--- src/rtl/gpu_pkg.sv ---
// Shared GPU definitions for the palette path: opcodes, sequencer states,
// palette geometry and the slot/half address packing.
package gpu_pkg;

    localparam int unsigned PAL_SLOTS = 16;
    localparam int unsigned PAL_AW    = $clog2(PAL_SLOTS) + 1;

    localparam logic [4:0] PAL_WRITE = 5'b10011;
    localparam logic [4:0] PAL_BURST = 5'b10101;
    localparam logic [4:0] PAL_CLEAR = 5'b10100;

    typedef enum logic [1:0] {
        ST_IDLE,
        ST_WR_DATA,
        ST_BURST_DATA,
        ST_CLEAR
    } pal_state_t;

    // Half 0 holds RG, half 1 holds BX.
    function automatic logic [PAL_AW-1:0] pal_addr(input logic [3:0] slot, input logic half);
        return {slot, half};
    endfunction

endpackage

--- src/rtl/palette_seq_if.sv ---
// Command stream from the decoder into the palette sequencer (valid/ready).
interface palette_seq_if #(
    parameter int unsigned DW = 16
);
    logic [DW-1:0] cmd;
    logic          cmdValid;
    logic          cmdReady;

    modport master (output cmd, output cmdValid, input cmdReady);
    modport slave  (input cmd, input cmdValid, output cmdReady);
endinterface

--- src/rtl/palette_arb.sv ---
// Palette port mux: pixel reads own the port outright; otherwise the pending
// write, or the current clear step when nothing is pending. Build option:
// PALSEQ_VBLANK_ONLY_EN additionally restricts writes to vertical blank.
module palette_arb
    import gpu_pkg::*;
#(
    parameter int unsigned DW = 16
) (
    input  logic              i_pix_re,
    input  logic [PAL_AW-1:0] i_pix_addr,
    input  logic              i_pend_valid,
    input  logic [PAL_AW-1:0] i_pend_addr,
    input  logic [DW-1:0]     i_pend_data,
    input  logic              i_clr_active,
    input  logic [PAL_AW-1:0] i_clr_addr,
    input  logic              i_vblank,
    output logic [PAL_AW-1:0] o_addr,
    output logic [DW-1:0]     o_wdata,
    output logic              o_we,
    output logic              o_gate
);

    logic w_gate;
    logic w_clr_src;

`ifdef PALSEQ_VBLANK_ONLY_EN
    assign w_gate = !i_pix_re && i_vblank;
`else
    logic w_unused_vblank;
    assign w_unused_vblank = i_vblank;
    assign w_gate          = !i_pix_re;
`endif

    // A pending data write drains before the clear walk takes another step.
    assign w_clr_src = i_clr_active && !i_pend_valid;

    always_comb begin
        o_gate  = w_gate;
        o_we    = w_gate && (i_pend_valid || i_clr_active);
        o_wdata = w_clr_src ? '0 : i_pend_data;
        if (i_pix_re)
            o_addr = i_pix_addr;
        else if (w_clr_src)
            o_addr = i_clr_addr;
        else
            o_addr = i_pend_addr;
    end

endmodule

--- src/rtl/palette_seq.sv ---
// Palette command sequencer: turns PAL_WRITE / PAL_BURST / PAL_CLEAR into
// palette writes. Build option: PALSEQ_VBLANK_ONLY_EN (writes only in vblank).
module palette_seq
    import gpu_pkg::*;
#(
    parameter int unsigned SLOTS = 16,
    parameter int unsigned DW    = 16
) (
    input  logic              clk,
    input  logic              rst_n,
    palette_seq_if.slave      cmd_if,
    input  logic              pixRe,
    input  logic [PAL_AW-1:0] pixAddr,
    input  logic              vblank,
    output logic [PAL_AW-1:0] palAddr,
    output logic [DW-1:0]     palWData,
    output logic              palWe,
    output logic              busy,
    output logic              badCmd
);

    localparam logic [PAL_AW-1:0] LAST_ADDR = PAL_AW'(2 * SLOTS - 1);

    pal_state_t        r_state;
    logic [PAL_AW-1:0] r_addr;
    logic [4:0]        r_left;
    logic              r_pend_valid;
    logic [PAL_AW-1:0] r_pend_addr;
    logic [DW-1:0]     r_pend_data;
    logic              r_bad;

    logic              w_pix_re;
    logic              w_gate;
    logic              w_ready;
    logic              w_acc;
    logic              w_drain;
    logic              w_clr_active;
    logic              w_clr_step;
    logic [4:0]        w_opcode;

    // Reset forces the port to its idle values even while a pixel read is asserted.
    assign w_pix_re     = pixRe && rst_n;
    assign w_opcode     = cmd_if.cmd[DW-1 -: 5];
    assign w_clr_active = (r_state == ST_CLEAR);
    assign w_drain      = r_pend_valid && w_gate;
    assign w_clr_step   = w_clr_active && !r_pend_valid && w_gate;
    assign w_acc        = cmd_if.cmdValid && w_ready;

    always_comb begin
        w_ready = 1'b0;
        case (r_state)
            ST_IDLE:                   w_ready = 1'b1;
            ST_WR_DATA, ST_BURST_DATA: w_ready = !r_pend_valid || w_drain;
            default:                   w_ready = 1'b0;
        endcase
        w_ready = w_ready && rst_n;
    end

    assign cmd_if.cmdReady = w_ready;
    assign busy            = (r_state != ST_IDLE) || r_pend_valid;
    assign badCmd          = r_bad;

    palette_arb #(
        .DW (DW)
    ) u_arb (
        .i_pix_re     (w_pix_re),
        .i_pix_addr   (pixAddr),
        .i_pend_valid (r_pend_valid),
        .i_pend_addr  (r_pend_addr),
        .i_pend_data  (r_pend_data),
        .i_clr_active (w_clr_active),
        .i_clr_addr   (r_addr),
        .i_vblank     (vblank),
        .o_addr       (palAddr),
        .o_wdata      (palWData),
        .o_we         (palWe),
        .o_gate       (w_gate)
    );

    always_ff @(posedge clk or negedge rst_n) begin
        if (!rst_n) begin
            r_state      <= ST_IDLE;
            r_addr       <= '0;
            r_left       <= '0;
            r_pend_valid <= 1'b0;
            r_pend_addr  <= '0;
            r_pend_data  <= '0;
            r_bad        <= 1'b0;
        end else begin
            r_bad <= 1'b0;
            // A load in the same cycle overrides the drain below.
            if (w_drain)
                r_pend_valid <= 1'b0;
            case (r_state)
                ST_IDLE: begin
                    if (w_acc) begin
                        case (w_opcode)
                            PAL_WRITE: begin
                                r_addr  <= pal_addr(cmd_if.cmd[10:7], cmd_if.cmd[6]);
                                r_state <= ST_WR_DATA;
                            end
                            PAL_BURST: begin
                                r_addr  <= pal_addr(cmd_if.cmd[10:7], 1'b0);
                                r_left  <= {cmd_if.cmd[3:0], 1'b1};
                                r_state <= ST_BURST_DATA;
                            end
                            PAL_CLEAR: begin
                                r_addr  <= '0;
                                r_state <= ST_CLEAR;
                            end
                            default: r_bad <= 1'b1;
                        endcase
                    end
                end
                ST_WR_DATA: begin
                    if (w_acc) begin
                        r_pend_valid <= 1'b1;
                        r_pend_addr  <= r_addr;
                        r_pend_data  <= cmd_if.cmd;
                        r_state      <= ST_IDLE;
                    end
                end
                ST_BURST_DATA: begin
                    if (w_acc) begin
                        r_pend_valid <= 1'b1;
                        r_pend_addr  <= r_addr;
                        r_pend_data  <= cmd_if.cmd;
                        r_addr       <= r_addr + PAL_AW'(1);
                        if (r_left == '0)
                            r_state <= ST_IDLE;
                        else
                            r_left <= r_left - 5'd1;
                    end
                end
                ST_CLEAR: begin
                    if (w_clr_step) begin
                        if (r_addr == LAST_ADDR)
                            r_state <= ST_IDLE;
                        else
                            r_addr <= r_addr + PAL_AW'(1);
                    end
                end
                default: r_state <= ST_IDLE;
            endcase
        end
    end

endmodule
--- src/flat_wrapper.sv ---
// flat-port wrapper written by rule: the top's interface ports become plain ports
module palette_seq_flat import gpu_pkg::*;
#(
    parameter int unsigned SLOTS = 16,
    parameter int unsigned DW    = 16
)
  (clk, rst_n, pixRe, pixAddr, vblank, palAddr, palWData, palWe, busy, badCmd, cmd_if_cmd, cmd_if_cmdValid, cmd_if_cmdReady);
  palette_seq_if #(.DW(DW)) cmd_if_i ();
  input  logic clk;
  input  logic rst_n;
  input  logic pixRe;
  input  logic [PAL_AW-1:0] pixAddr;
  input  logic vblank;
  output logic [PAL_AW-1:0] palAddr;
  output logic [DW-1:0] palWData;
  output logic palWe;
  output logic busy;
  output logic badCmd;
  input wire logic [$bits(cmd_if_i.cmd)-1:0] cmd_if_cmd;
  input wire logic [$bits(cmd_if_i.cmdValid)-1:0] cmd_if_cmdValid;
  output wire logic [$bits(cmd_if_i.cmdReady)-1:0] cmd_if_cmdReady;
  assign cmd_if_i.cmd = cmd_if_cmd;
  assign cmd_if_i.cmdValid = cmd_if_cmdValid;
  assign cmd_if_cmdReady = cmd_if_i.cmdReady;
  palette_seq #(.SLOTS(SLOTS), .DW(DW)) u_core (.clk(clk), .rst_n(rst_n), .cmd_if(cmd_if_i), .pixRe(pixRe), .pixAddr(pixAddr), .vblank(vblank), .palAddr(palAddr), .palWData(palWData), .palWe(palWe), .busy(busy), .badCmd(badCmd));
endmodule
--- config.mk ---
export PLATFORM = asap7
export DESIGN_NAME = palette_seq_flat
export DESIGN_NICKNAME = d
export VERILOG_FILES = /design/src/rtl/gpu_pkg.sv /design/src/rtl/palette_seq_if.sv /design/src/rtl/palette_arb.sv /design/src/rtl/palette_seq.sv /design/src/flat_wrapper.sv
export SDC_FILE = /design/constraint.sdc
export NUM_CORES = 1
export LEC_CHECK = 0
export BUFFER_PORTS_ARGS = -buffer_cell BUFx4_ASAP7_75t_R
export CORE_MARGIN = 1.5
export CORE_UTILIZATION = 45
export CORNER = WC
export DETAILED_ROUTE_END_ITERATION = 10
export MAX_ROUTING_LAYER = M5
export PLACE_DENSITY = 0.69
export RECOVER_POWER = 100
export SYNTH_ARGS = -nofsm -noshare
export SYNTH_HDL_FRONTEND = slang
export SYNTH_SLANG_ARGS = --single-unit
export TNS_END_PERCENT = 50
--- constraint.sdc ---
# times in ps, capacitances in fF
create_clock -name clk -period 510 [get_ports clk]
set_clock_uncertainty 15 [all_clocks]
set_input_delay 0 -clock clk [delete_from_list [all_inputs] [get_ports clk]]
set_output_delay 0 -clock clk [all_outputs]
set_load 2 [all_outputs]
==> flow_summary.toml, run 1 <==
[pwr]
p_leak_nw = 447
irDropWorstVdd_mv = 2.28
intPower_w = 0.000296
p_sw_w = 0.000192
p_sw_share_pct = 39.3
power_frac_seq_pct = 27.4
finalPower_w = 0.000488
powerDensity_mw_per_mm2 = 10600
comb_power_share_pct = 64.5
clockPowerShare_pct = 8.1

[sta]
tightestPinTransition_ps = 163
final.min_clock_period_ps = 489
maxSlewViolCount = 0
setup_tns_ps = 0
finalSetupViolCount = 0
rsz0062_at_grt = "no"
period_share_pct = 96.0
clock.fmax_mhz = 2040
finalHoldViolCount = 0
maxSlewHeadroom_pct = 49.1

[worst_setup_path]
crit_path_start_kind = "flop"
worst_path_largest_cell_delay_ps = 104
cp-end-kind = "output port"
crit_chain = "BUFx3, NOR2x2, AND2x6, NAND2x1, OA211x2, AO21x1, BUFx4"
worstSetupPathType = "flop to output port"
cp_max_fo = 17
cp.arrival_ps = 474
worst_path_max_delay_cell = "DFFASRHQNx1"
critPathRequiredTime_ps = 495
path_delay_family = "flip-flops"
worst-path-buf-inv = 2

[global_route]
grt_pass1_wl_um = 1210
grt_pass1_vias = 2587
grt_overflow = 0
grt_max_degree = 25
grt_usage_pct = 8.78

[drt]
wl_um = 725
ant_nets = 0
drtIter0Drc = 91
wl_per_cell_um = 1.59
dr_total_vias = 2782
avgViaCountPerCell = 6.11
dr.pass1.iters = 4
drc = 0

[placed_design]
gp_congestion = 0.540
place_hpwl_um = 512
portBuffers = 49
post-place-cells = 387

[die]
die_y_um = 11.5
initial_core_util_pct = 45.9
core.rowCount = 31
die-area_um2 = 132
core_um2 = 71.0
die_w_um = 11.5
ioPinCount = 51

[synth]
yosysSeqAreaShare_pct = 40.8
synth_compound_area_share_pct = 26.3
async_flop_share_pct = 100
ys_ff_latch = 35
syn-mean-instance-area_um2 = 0.135
synth_xor_area_share_pct = 0.493
ys_warn_count = 1
synthCells = 242
synth_area_um2 = 32.6
yosys.area_share.adder_pct = 0
synth_comb_area_leader = "compound AO/OA/AOI/OAI gates"
yosys.area_share.simple_pct = 25.8
ys.flop_type = "DFFASRHQNx1"
synthDistinctLibCells = 29

[final_layout]
most-common-layout-cells = "BUFx2, BUFx4, DFFASRHQNx1, TIEHIx1, NAND2x1"
fin_cells = 455
final_common_cell = "BUFx2"
antenna_cells = 0
drive_gt1_share_pct = 46.8
final_net_count = 418
syn_to_final_growth_pct = 41.6

[clock_tree]
clkTransAtPathRegs_ps = 56
cts_tree = "done"
ctsRootBufferMaster = "BUFx2"
clockBufferDepth = 2
cts_made_buffers = 5
clock_sinks = 35
htreeDepth = 2
clk_latency_ps = 80

[min_path]
min_path_type = "input port to flop"

[flow_run]
maxCapViolCount = 0

[status]
status = "complete, no violations"
-- power by group through the flow --
stage / registers [W] / logic (W) / clock network, W
global placement: 0.000137 / 0.000288 / 0
CTS: 0.000134 / 0.000315 / 0.0000401
detailed placement: 0.000138 / 0.000290 / 0
finish: 0.000134 / 0.000315 / 0.0000397
floorplan: 0.000136 / 0.000211 / 0
global route: 0.000136 / 0.000330 / 0.0000420
-- per-stage QoR --
stage | setup WS [ps] | area (µm²) | hold WS, ps | utilization, %
after detailed placement | 47.6 | 40.9 | -0.0460 | 57.6
after CTS | 2.77 | 46.1 | 6.58 | 64.9
final | 20.6 | 46.1 | 6.70 | 65.0
after global placement | 47.0 | 40.9 | -0.487 | 57.6
after global routing | 6.14 | 46.1 | 7.40 | 65.0
after floorplan | 71.8 | 34.0 | -43.2 | -
-- routing by layer --
layer / vias to the layer above / wire length, µm / track usage (%)
M1: 1099 / - / -
M2: 1508 / 280 / 15.4
M3: 135 / 359 / 13.8
M4: 40 / 54 / 1.52
M5: 0 / 30 / 2.06
M6: 0 / 0 / -
M7: - / 0 / -
-- worst min-delay path, cell delays in order --
cell	delay [ps]
BUFx2	23
BUFx4	42
NAND2x1	45
OAI21x1	22
-- state kept, by name, summed over array words and instances (netlist names) --
register,cells
u_core.badCmd,1
u_core.r_addr,5
u_core.r_left,5
u_core.r_pend_addr,5
u_core.r_pend_data,16
u_core.r_pend_valid,1
u_core.r_state,2
-- layout make-up --
class	count	area, µm²
Multi-Input combinational cell	168	17.3
Tie cell	35	1.53
Clock inverter	2	0.175
Clock buffer	6	0.569
Fill cell	416	24.9
Sequential cell	35	13.3
Timing Repair Buffer	123	10.4
Tap cell	62	1.81
Inverter	24	1.05
-- cell usage after synthesis (all sizes together) (2+ instances only) --
| library cell | count | share of area [%] |
|---|---|---|
| BUF | 14 | 3.3 |
| OR4 | 3 | 0.94 |
| AND4 | 2 | 0.63 |
| AO21 | 15 | 4.0 |
| AND3 | 10 | 2.7 |
| OAI21 | 3 | 1.1 |
| AND2 | 10 | 2.7 |
| INV | 24 | 3.3 |
| AOI21 | 5 | 1.8 |
| OR3 | 4 | 1.1 |
| NAND2 | 34 | 9.1 |
| OA21 | 27 | 8.5 |
| AND5 | 5 | 1.8 |
| AO22 | 4 | 1.6 |
| OA211 | 11 | 3.9 |
| OA31 | 2 | 1.3 |
| DFFASRHQN | 35 | 41 |
| OAI22 | 4 | 1.8 |
| NOR2 | 21 | 5.6 |
| OR5 | 2 | 0.72 |
-- cells by family (layout without fill, tap and decap cells) --
family,after synthesis,count (layout)
DFF,35,35
xor gates and xnor gates,1,1
AOI/OAI and AO/OA,75,75
buffers and inverters,38,155
and+or+nand+nor,92,92
other,1,35
-- worst paths after layout --
check                                                  startpoint                                 end  slack [ps]  depth (start not counted)
worst max-delay path                u_core.r_state[1]$_DFFE_PN0P_                          palAddr[3]          21                          7
min in group asynchronous                                   rst_n   u_core.r_pend_data[4]$_DFFE_PN0P_          10                          5
max in group asynchronous                                   rst_n  u_core.r_pend_data[11]$_DFFE_PN0P_         397                          5
worst min-delay path                                        pixRe       u_core.r_pend_valid$_DFF_PN0_           7                          4
worst min register to register  u_core.r_pend_addr[3]$_DFFE_PN0P_   u_core.r_pend_addr[3]$_DFFE_PN0P_          87                          2
worst max register to register      u_core.r_state[1]$_DFFE_PN0P_       u_core.r_state[0]$_DFFE_PN0P_          26                          6
-- timing repair --
item,CTS,global route
cloned,0,0
setup buffers,1,0
gates resized for setup,2,1
pin swaps,1,0
hold endpoints to repair,63,0
hold buffers,59,0
setup endpoints to repair,16,5
Note: power is estimated with default switching activity, not from simulation.
==> run 2, diff against run 1 <==
--- a/config.mk
+++ b/config.mk
@@ -9,6 +9,7 @@
 export CORE_MARGIN = 1.5
 export CORE_UTILIZATION = 45
 export CORNER = WC
+export CTS_BUF_LIST = BUFx4_ASAP7_75t_R BUFx8_ASAP7_75t_R
 export DETAILED_ROUTE_END_ITERATION = 10
 export MAX_ROUTING_LAYER = M5
 export PLACE_DENSITY = 0.69
==> run 2 against run 1 <==
- worst setup slack better by 6.2 ps
- sequential power about the same
- sequential share of layout area up 0.60 points
- final cell count down 2.9%
- fmax up 1.3%
- hold slack worse by 6.0 ps
- die area unchanged
- critical path depth unchanged
- register-to-register slack better by 2 ps
- clock-buffer cell count down 1
- wire length down 2.2%
- flip-flop and latch count unchanged
- critical path type unchanged
- critical endpoint unchanged
- largest power group unchanged
==> flow_summary.toml, run 2 (synthesized netlist as in run 1, its figures left out) <==
[drt]
drtIter0Drc = 106
ant_nets = 0
dr.pass1.iters = 2
dr_total_vias = 2698
avgViaCountPerCell = 6.10
drc = 0
wl_per_cell_um = 1.60
wl_um = 709

[clock_tree]
clockBufferDepth = 2
cts_tree = "done"
htreeDepth = 2
cts_made_buffers = 5
ctsRootBufferMaster = "BUFx4"
clk_latency_ps = 80
clock_sinks = 35
clkTransAtPathRegs_ps = 36

[sta]
finalSetupViolCount = 0
finalHoldViolCount = 0
clock.fmax_mhz = 2070
final.min_clock_period_ps = 483
maxSlewHeadroom_pct = 48.3
worst_slack_ps = 26.9
tightestPinTransition_ps = 165
rsz0062_at_grt = "no"
period_share_pct = 94.7
setup_tns_ps = 0
maxSlewViolCount = 0

[worst_setup_path]
cp-end-kind = "output port"
critPathCapture = "palAddr[3]"
worst_path_max_delay_cell = "DFFASRHQNx1"
cp.arrival_ps = 468
startpoint = "u_core.r_state[1]$_DFFE_PN0P_"
path_depth = 7
crit_path_start_kind = "flop"
reg2reg_from = "u_core.r_state[1]$_DFFE_PN0P_"
rr_worst_depth = 6
reg2reg_to = "u_core.r_state[0]$_DFFE_PN0P_"
cp_max_fo = 17
crit_chain = "BUFx3, NOR2x2, AND2x6, NAND2x1, OA211x2, AO21x1, BUFx4"
worst_path_largest_cell_delay_ps = 98
worst-path-buf-inv = 2
path_delay_family = "simple AND/OR/NAND/NOR gates"
critPathRequiredTime_ps = 495
ff2ff_setup_slack_ps = 27
worstSetupPathType = "flop to output port"

[die]
core.rowCount = 31
die-area_um2 = 132
die_w_um = 11.5
core_um2 = 71.0
initial_core_util_pct = 45.9
die_y_um = 11.5
ioPinCount = 51

[pwr]
irDropWorstVdd_mv = 2.75
p_leak_nw = 435
powerDensity_mw_per_mm2 = 10600
finalPower_w = 0.000477

[final_layout]
stdcell_area_um2 = 45.2
drive_gt1_share_pct = 45.0
n_fill_cell = 421
antenna_cells = 0
largest_reg_flops = 16
syn_to_final_growth_pct = 38.7
most-common-layout-cells = "BUFx2, BUFx4, DFFASRHQNx1, TIEHIx1, NAND2x1"
final_net_count = 405
final_common_cell = "BUFx2"
top_register = "u_core.r_pend_data"

[global_route]
grt_pass1_wl_um = 1190
grt_overflow = 0
grt_usage_pct = 8.59
grt_max_degree = 25
grt_pass1_vias = 2524

[min_path]
min_path_type = "input port to flop"
whs_path_depth = 4

[status]
status = "complete, no violations"

[placed_design]
place_hpwl_um = 512
dp_slack_ps = 47.6
place_area_um2 = 40.9
portBuffers = 49
gp_congestion = 0.540

[flow_run]
maxCapViolCount = 0
run 2: changes by cell type in the layout (fill, tap and decap cells not counted), sizes merged:
cell	previous run	this run
INV	26	27
BUF	129	115
run 2: through the flow:
step	cells	utilization [%]	hold slack, ps
detailed placement	387	57.6	-0.0460
global placement	387	57.6	-0.487
global route	442	63.6	0.131
floorplan	276	-	-43.2
finish	442	63.6	0.686
CTS	440	63.3	0.776
run 2: how the worst min path moves through the flow:
stage / from / end / slack [ps]
final: cmd_if_cmd[0] / u_core.r_pend_data[0]$_DFFE_PN0P_ / 0.7
after global routing: cmd_if_cmd[0] / u_core.r_pend_data[0]$_DFFE_PN0P_ / 0.1
after detailed placement: rst_n / u_core.r_pend_data[4]$_DFFE_PN0P_ / -0.05
after floorplan: rst_n / u_core.badCmd$_DFF_PN0_ / -43
after CTS: cmd_if_cmd[3] / u_core.r_pend_data[3]$_DFFE_PN0P_ / 0.8
after global placement: rst_n / u_core.r_pend_data[4]$_DFFE_PN0P_ / -0.5
run 2: worst min-delay path, delay by kind of cell:
| family | cells | cell delay [ps] |
|---|---|---|
| AO/OA/AOI/OAI | 1 | 35 |
| buffers and inverters | 3 | 89 |
run 2: final cells by class:
class | instances | area [µm²] | share of cell area [%]
clock buffers | 5 | 0.510 | 1.13
clock inverters | 3 | 0.233 | 0.517
inverters | 24 | 1.05 | 2.32
multi-input cells | 168 | 17.3 | 38.2
flip-flops and latches | 35 | 13.3 | 29.4
well taps | 62 | 1.81 | 4.00
tie cells | 35 | 1.53 | 3.39
repair buffers | 110 | 9.49 | 21.0
run 2: repair_timing:
action,in CTS,in global routing
endpoints found under the setup margin,16,5
setup buffers,1,0
pin swaps,0,1
endpoints found under the hold margin,62,2
gates resized for setup,1,2
hold buffers,44,2
run 2: where the power goes:
group          leakage [nW]  internal [W]  total (W)  switching (W)
clock                  11.8     0.0000159  0.0000395      0.0000236
combinational           332      0.000162   0.000304       0.000141
sequential             90.7      0.000110   0.000134      0.0000242
run 2: layer usage:
layer	vias to the layer above	part of all wire [%]	wire (µm)	global-route usage, %
M5	0	4.5	32	1.84
M7	-	0	0	-
M4	39	7.9	56	1.63
M6	0	0	0	-
M1	1073	-	-	-
M3	131	48	341	13.1
M2	1455	39	279	15.5
==> run 3, diff against run 2 <==
--- a/config.mk
+++ b/config.mk
@@ -6,13 +6,15 @@
 export NUM_CORES = 1
 export LEC_CHECK = 0
 export BUFFER_PORTS_ARGS = -buffer_cell BUFx4_ASAP7_75t_R
+export CELL_PAD_IN_SITES_DETAIL_PLACEMENT = 1
+export CELL_PAD_IN_SITES_GLOBAL_PLACEMENT = 2
 export CORE_MARGIN = 1.5
-export CORE_UTILIZATION = 45
+export CORE_UTILIZATION = 37
 export CORNER = WC
 export CTS_BUF_LIST = BUFx4_ASAP7_75t_R BUFx8_ASAP7_75t_R
 export DETAILED_ROUTE_END_ITERATION = 10
 export MAX_ROUTING_LAYER = M5
-export PLACE_DENSITY = 0.69
+export PLACE_DENSITY_LB_ADDON = 0.1
 export RECOVER_POWER = 100
 export SYNTH_ARGS = -nofsm -noshare
 export SYNTH_HDL_FRONTEND = slang
==> run 3 against run 2 <==
- total power up 0.42%
- clock-buffer cell count up 1
- sequential power about the same
- core utilization down 11 points
- critical endpoint is now u_core.r_pend_data[5]$_DFFE_PN0P_
- largest power group unchanged
- highest routed layer unchanged
==> flow_summary.toml, run 3 (synthesized netlist as in run 1, its figures left out) <==
[global_route]
grt_usage_pct = 8.28
grt_pass1_vias = 2672
grt_pass1_wl_um = 1260
grt_overflow = 0
grt_max_degree = 32

[sta]
finalHoldViolCount = 0
maxSlewHeadroom_pct = 41.3
tightestPinTransition_ps = 188
final.min_clock_period_ps = 486
setup_tns_ps = 0
clock.fmax_mhz = 2060
maxSlewViolCount = 0
finalSetupViolCount = 0
worst_slack_ps = 24.3
period_share_pct = 95.2
rsz0062_at_grt = "no"

[die]
core_um2 = 85.8
die-area_um2 = 153
die_w_um = 12.4
die_y_um = 12.4
initial_core_util_pct = 38.0
core.rowCount = 34
ioPinCount = 51

[placed_design]
post-place-cells = 393
place_hpwl_um = 554
dp_slack_ps = 37.3
portBuffers = 49
place_area_um2 = 41.1
gp_congestion = 0.569

[drt]
wl_per_cell_um = 1.72
drtIter0Drc = 52
dr_total_vias = 2718
drc = 0
dr.pass1.iters = 3
ant_nets = 0
avgViaCountPerCell = 6.04
wl_um = 774

[final_layout]
final_common_cell = "BUFx2"
stdcell_area_um2 = 45.4
fin_cells = 450
most-common-layout-cells = "BUFx2, BUFx4, DFFASRHQNx1, TIEHIx1, NAND2x1"
final_net_count = 407
top_register = "u_core.r_pend_data"
drive_gt1_share_pct = 45.0
regArea_um2 = 13.3
antenna_cells = 0
syn_to_final_growth_pct = 39.6
n_fill_cell = 648
multiInputGateArea_um2 = 17.1
largest_reg_flops = 16

[worst_setup_path]
cp-end-kind = "flop"
critPathRequiredTime_ps = 548
cp_max_fo = 31
crit_path_start_kind = "flop"
cp.arrival_ps = 524
worstSetupPathType = "flop to flop"

[clock_tree]
clkTransAtPathRegs_ps = 34
cts_tree = "done"
clock_sinks = 35
clk_latency_ps = 79
htreeDepth = 2
cts_made_buffers = 5
clockBufferDepth = 2
ctsRootBufferMaster = "BUFx4"

[pwr]
irDropWorstVdd_mv = 2.36
powerDensity_mw_per_mm2 = 10500
p_leak_nw = 437

[flow_run]
maxCapViolCount = 0

[status]
status = "complete, no violations"

[min_path]
min_path_type = "input port to flop"
run 3: cell count changes in the layout (fill, tap and decap cells not counted), sizes merged:
cell and delta:
BUF +3, INV -1
run 3: path summary, 6_finish.rpt:
path	startpoint	to	slack (ps)	cells after the start
worst max-delay path	u_core.r_state[1]$_DFFE_PN0P_	u_core.r_pend_data[5]$_DFFE_PN0P_	24	8
worst min-delay path	cmd_if_cmd[0]	u_core.r_pend_data[0]$_DFFE_PN0P_	3	4
worst max register to register	u_core.r_state[1]$_DFFE_PN0P_	u_core.r_pend_data[5]$_DFFE_PN0P_	24	8
worst min register to register	u_core.r_pend_addr[1]$_DFFE_PN0P_	u_core.r_pend_addr[1]$_DFFE_PN0P_	88	2
max in group asynchronous	rst_n	u_core.r_pend_data[11]$_DFFE_PN0P_	382	5
min in group asynchronous	rst_n	u_core.r_left[3]$_DFFE_PN0P_	15	5
run 3: through the flow:
stage / hold WS (ps) / utilization [%] / total power [W]
detailed placement: -2.36 / 47.9 / 0.000430
global route: 0.759 / 53.0 / 0.000502
finish: 3.08 / 53.0 / 0.000479
global placement: -1.63 / 47.9 / 0.000429
CTS: 0.576 / 52.9 / 0.000484
floorplan: -43.2 / - / 0.000347
run 3: critical path, stage by stage, from the launching register on:
cell and delay [ps]:
DFFASRHQNx1 96, BUFx2 51, BUFx3 43, XNOR2x2 55, OR3x1 53, BUFx6f 51
NAND2x1 26, OA21x2 34, BUFx2 26
run 3: where the power goes:
part / switching (W) / internal [W] / total (W)
Sequential: 0.0000241 / 0.000110 / 0.000134
Combinational: 0.000141 / 0.000162 / 0.000303
Clock: 0.0000220 / 0.0000200 / 0.0000420
Total: 0.000187 / 0.000292 / 0.000479
run 3: area by class of cell:
class	count	area share [%]
multi-input cells	168	37.7
flip-flops and latches	35	29.2
repair buffers	112	21.3
well taps	68	4.36
tie cells	35	3.37
inverters	24	2.31
clock buffers	6	1.51
clock inverters	2	0.289
run 3: what timing repair did:
action                                 4_1_cts  5_1_grt
setup buffers                                2        0
setup endpoints to repair                   18        0
resized for setup                            0        0
hold buffers                                46        1
endpoints found under the hold margin       47        1
run 3: metal layers:
layer  track usage, %  wire length (µm)  vias up
M2               14.4               326     1494
M1                  -                 -     1077
M3               13.0               372      113
M6                  -                 0        0
M5               1.86                33        0
M7                  -                 0        -
M4               1.55                42       34
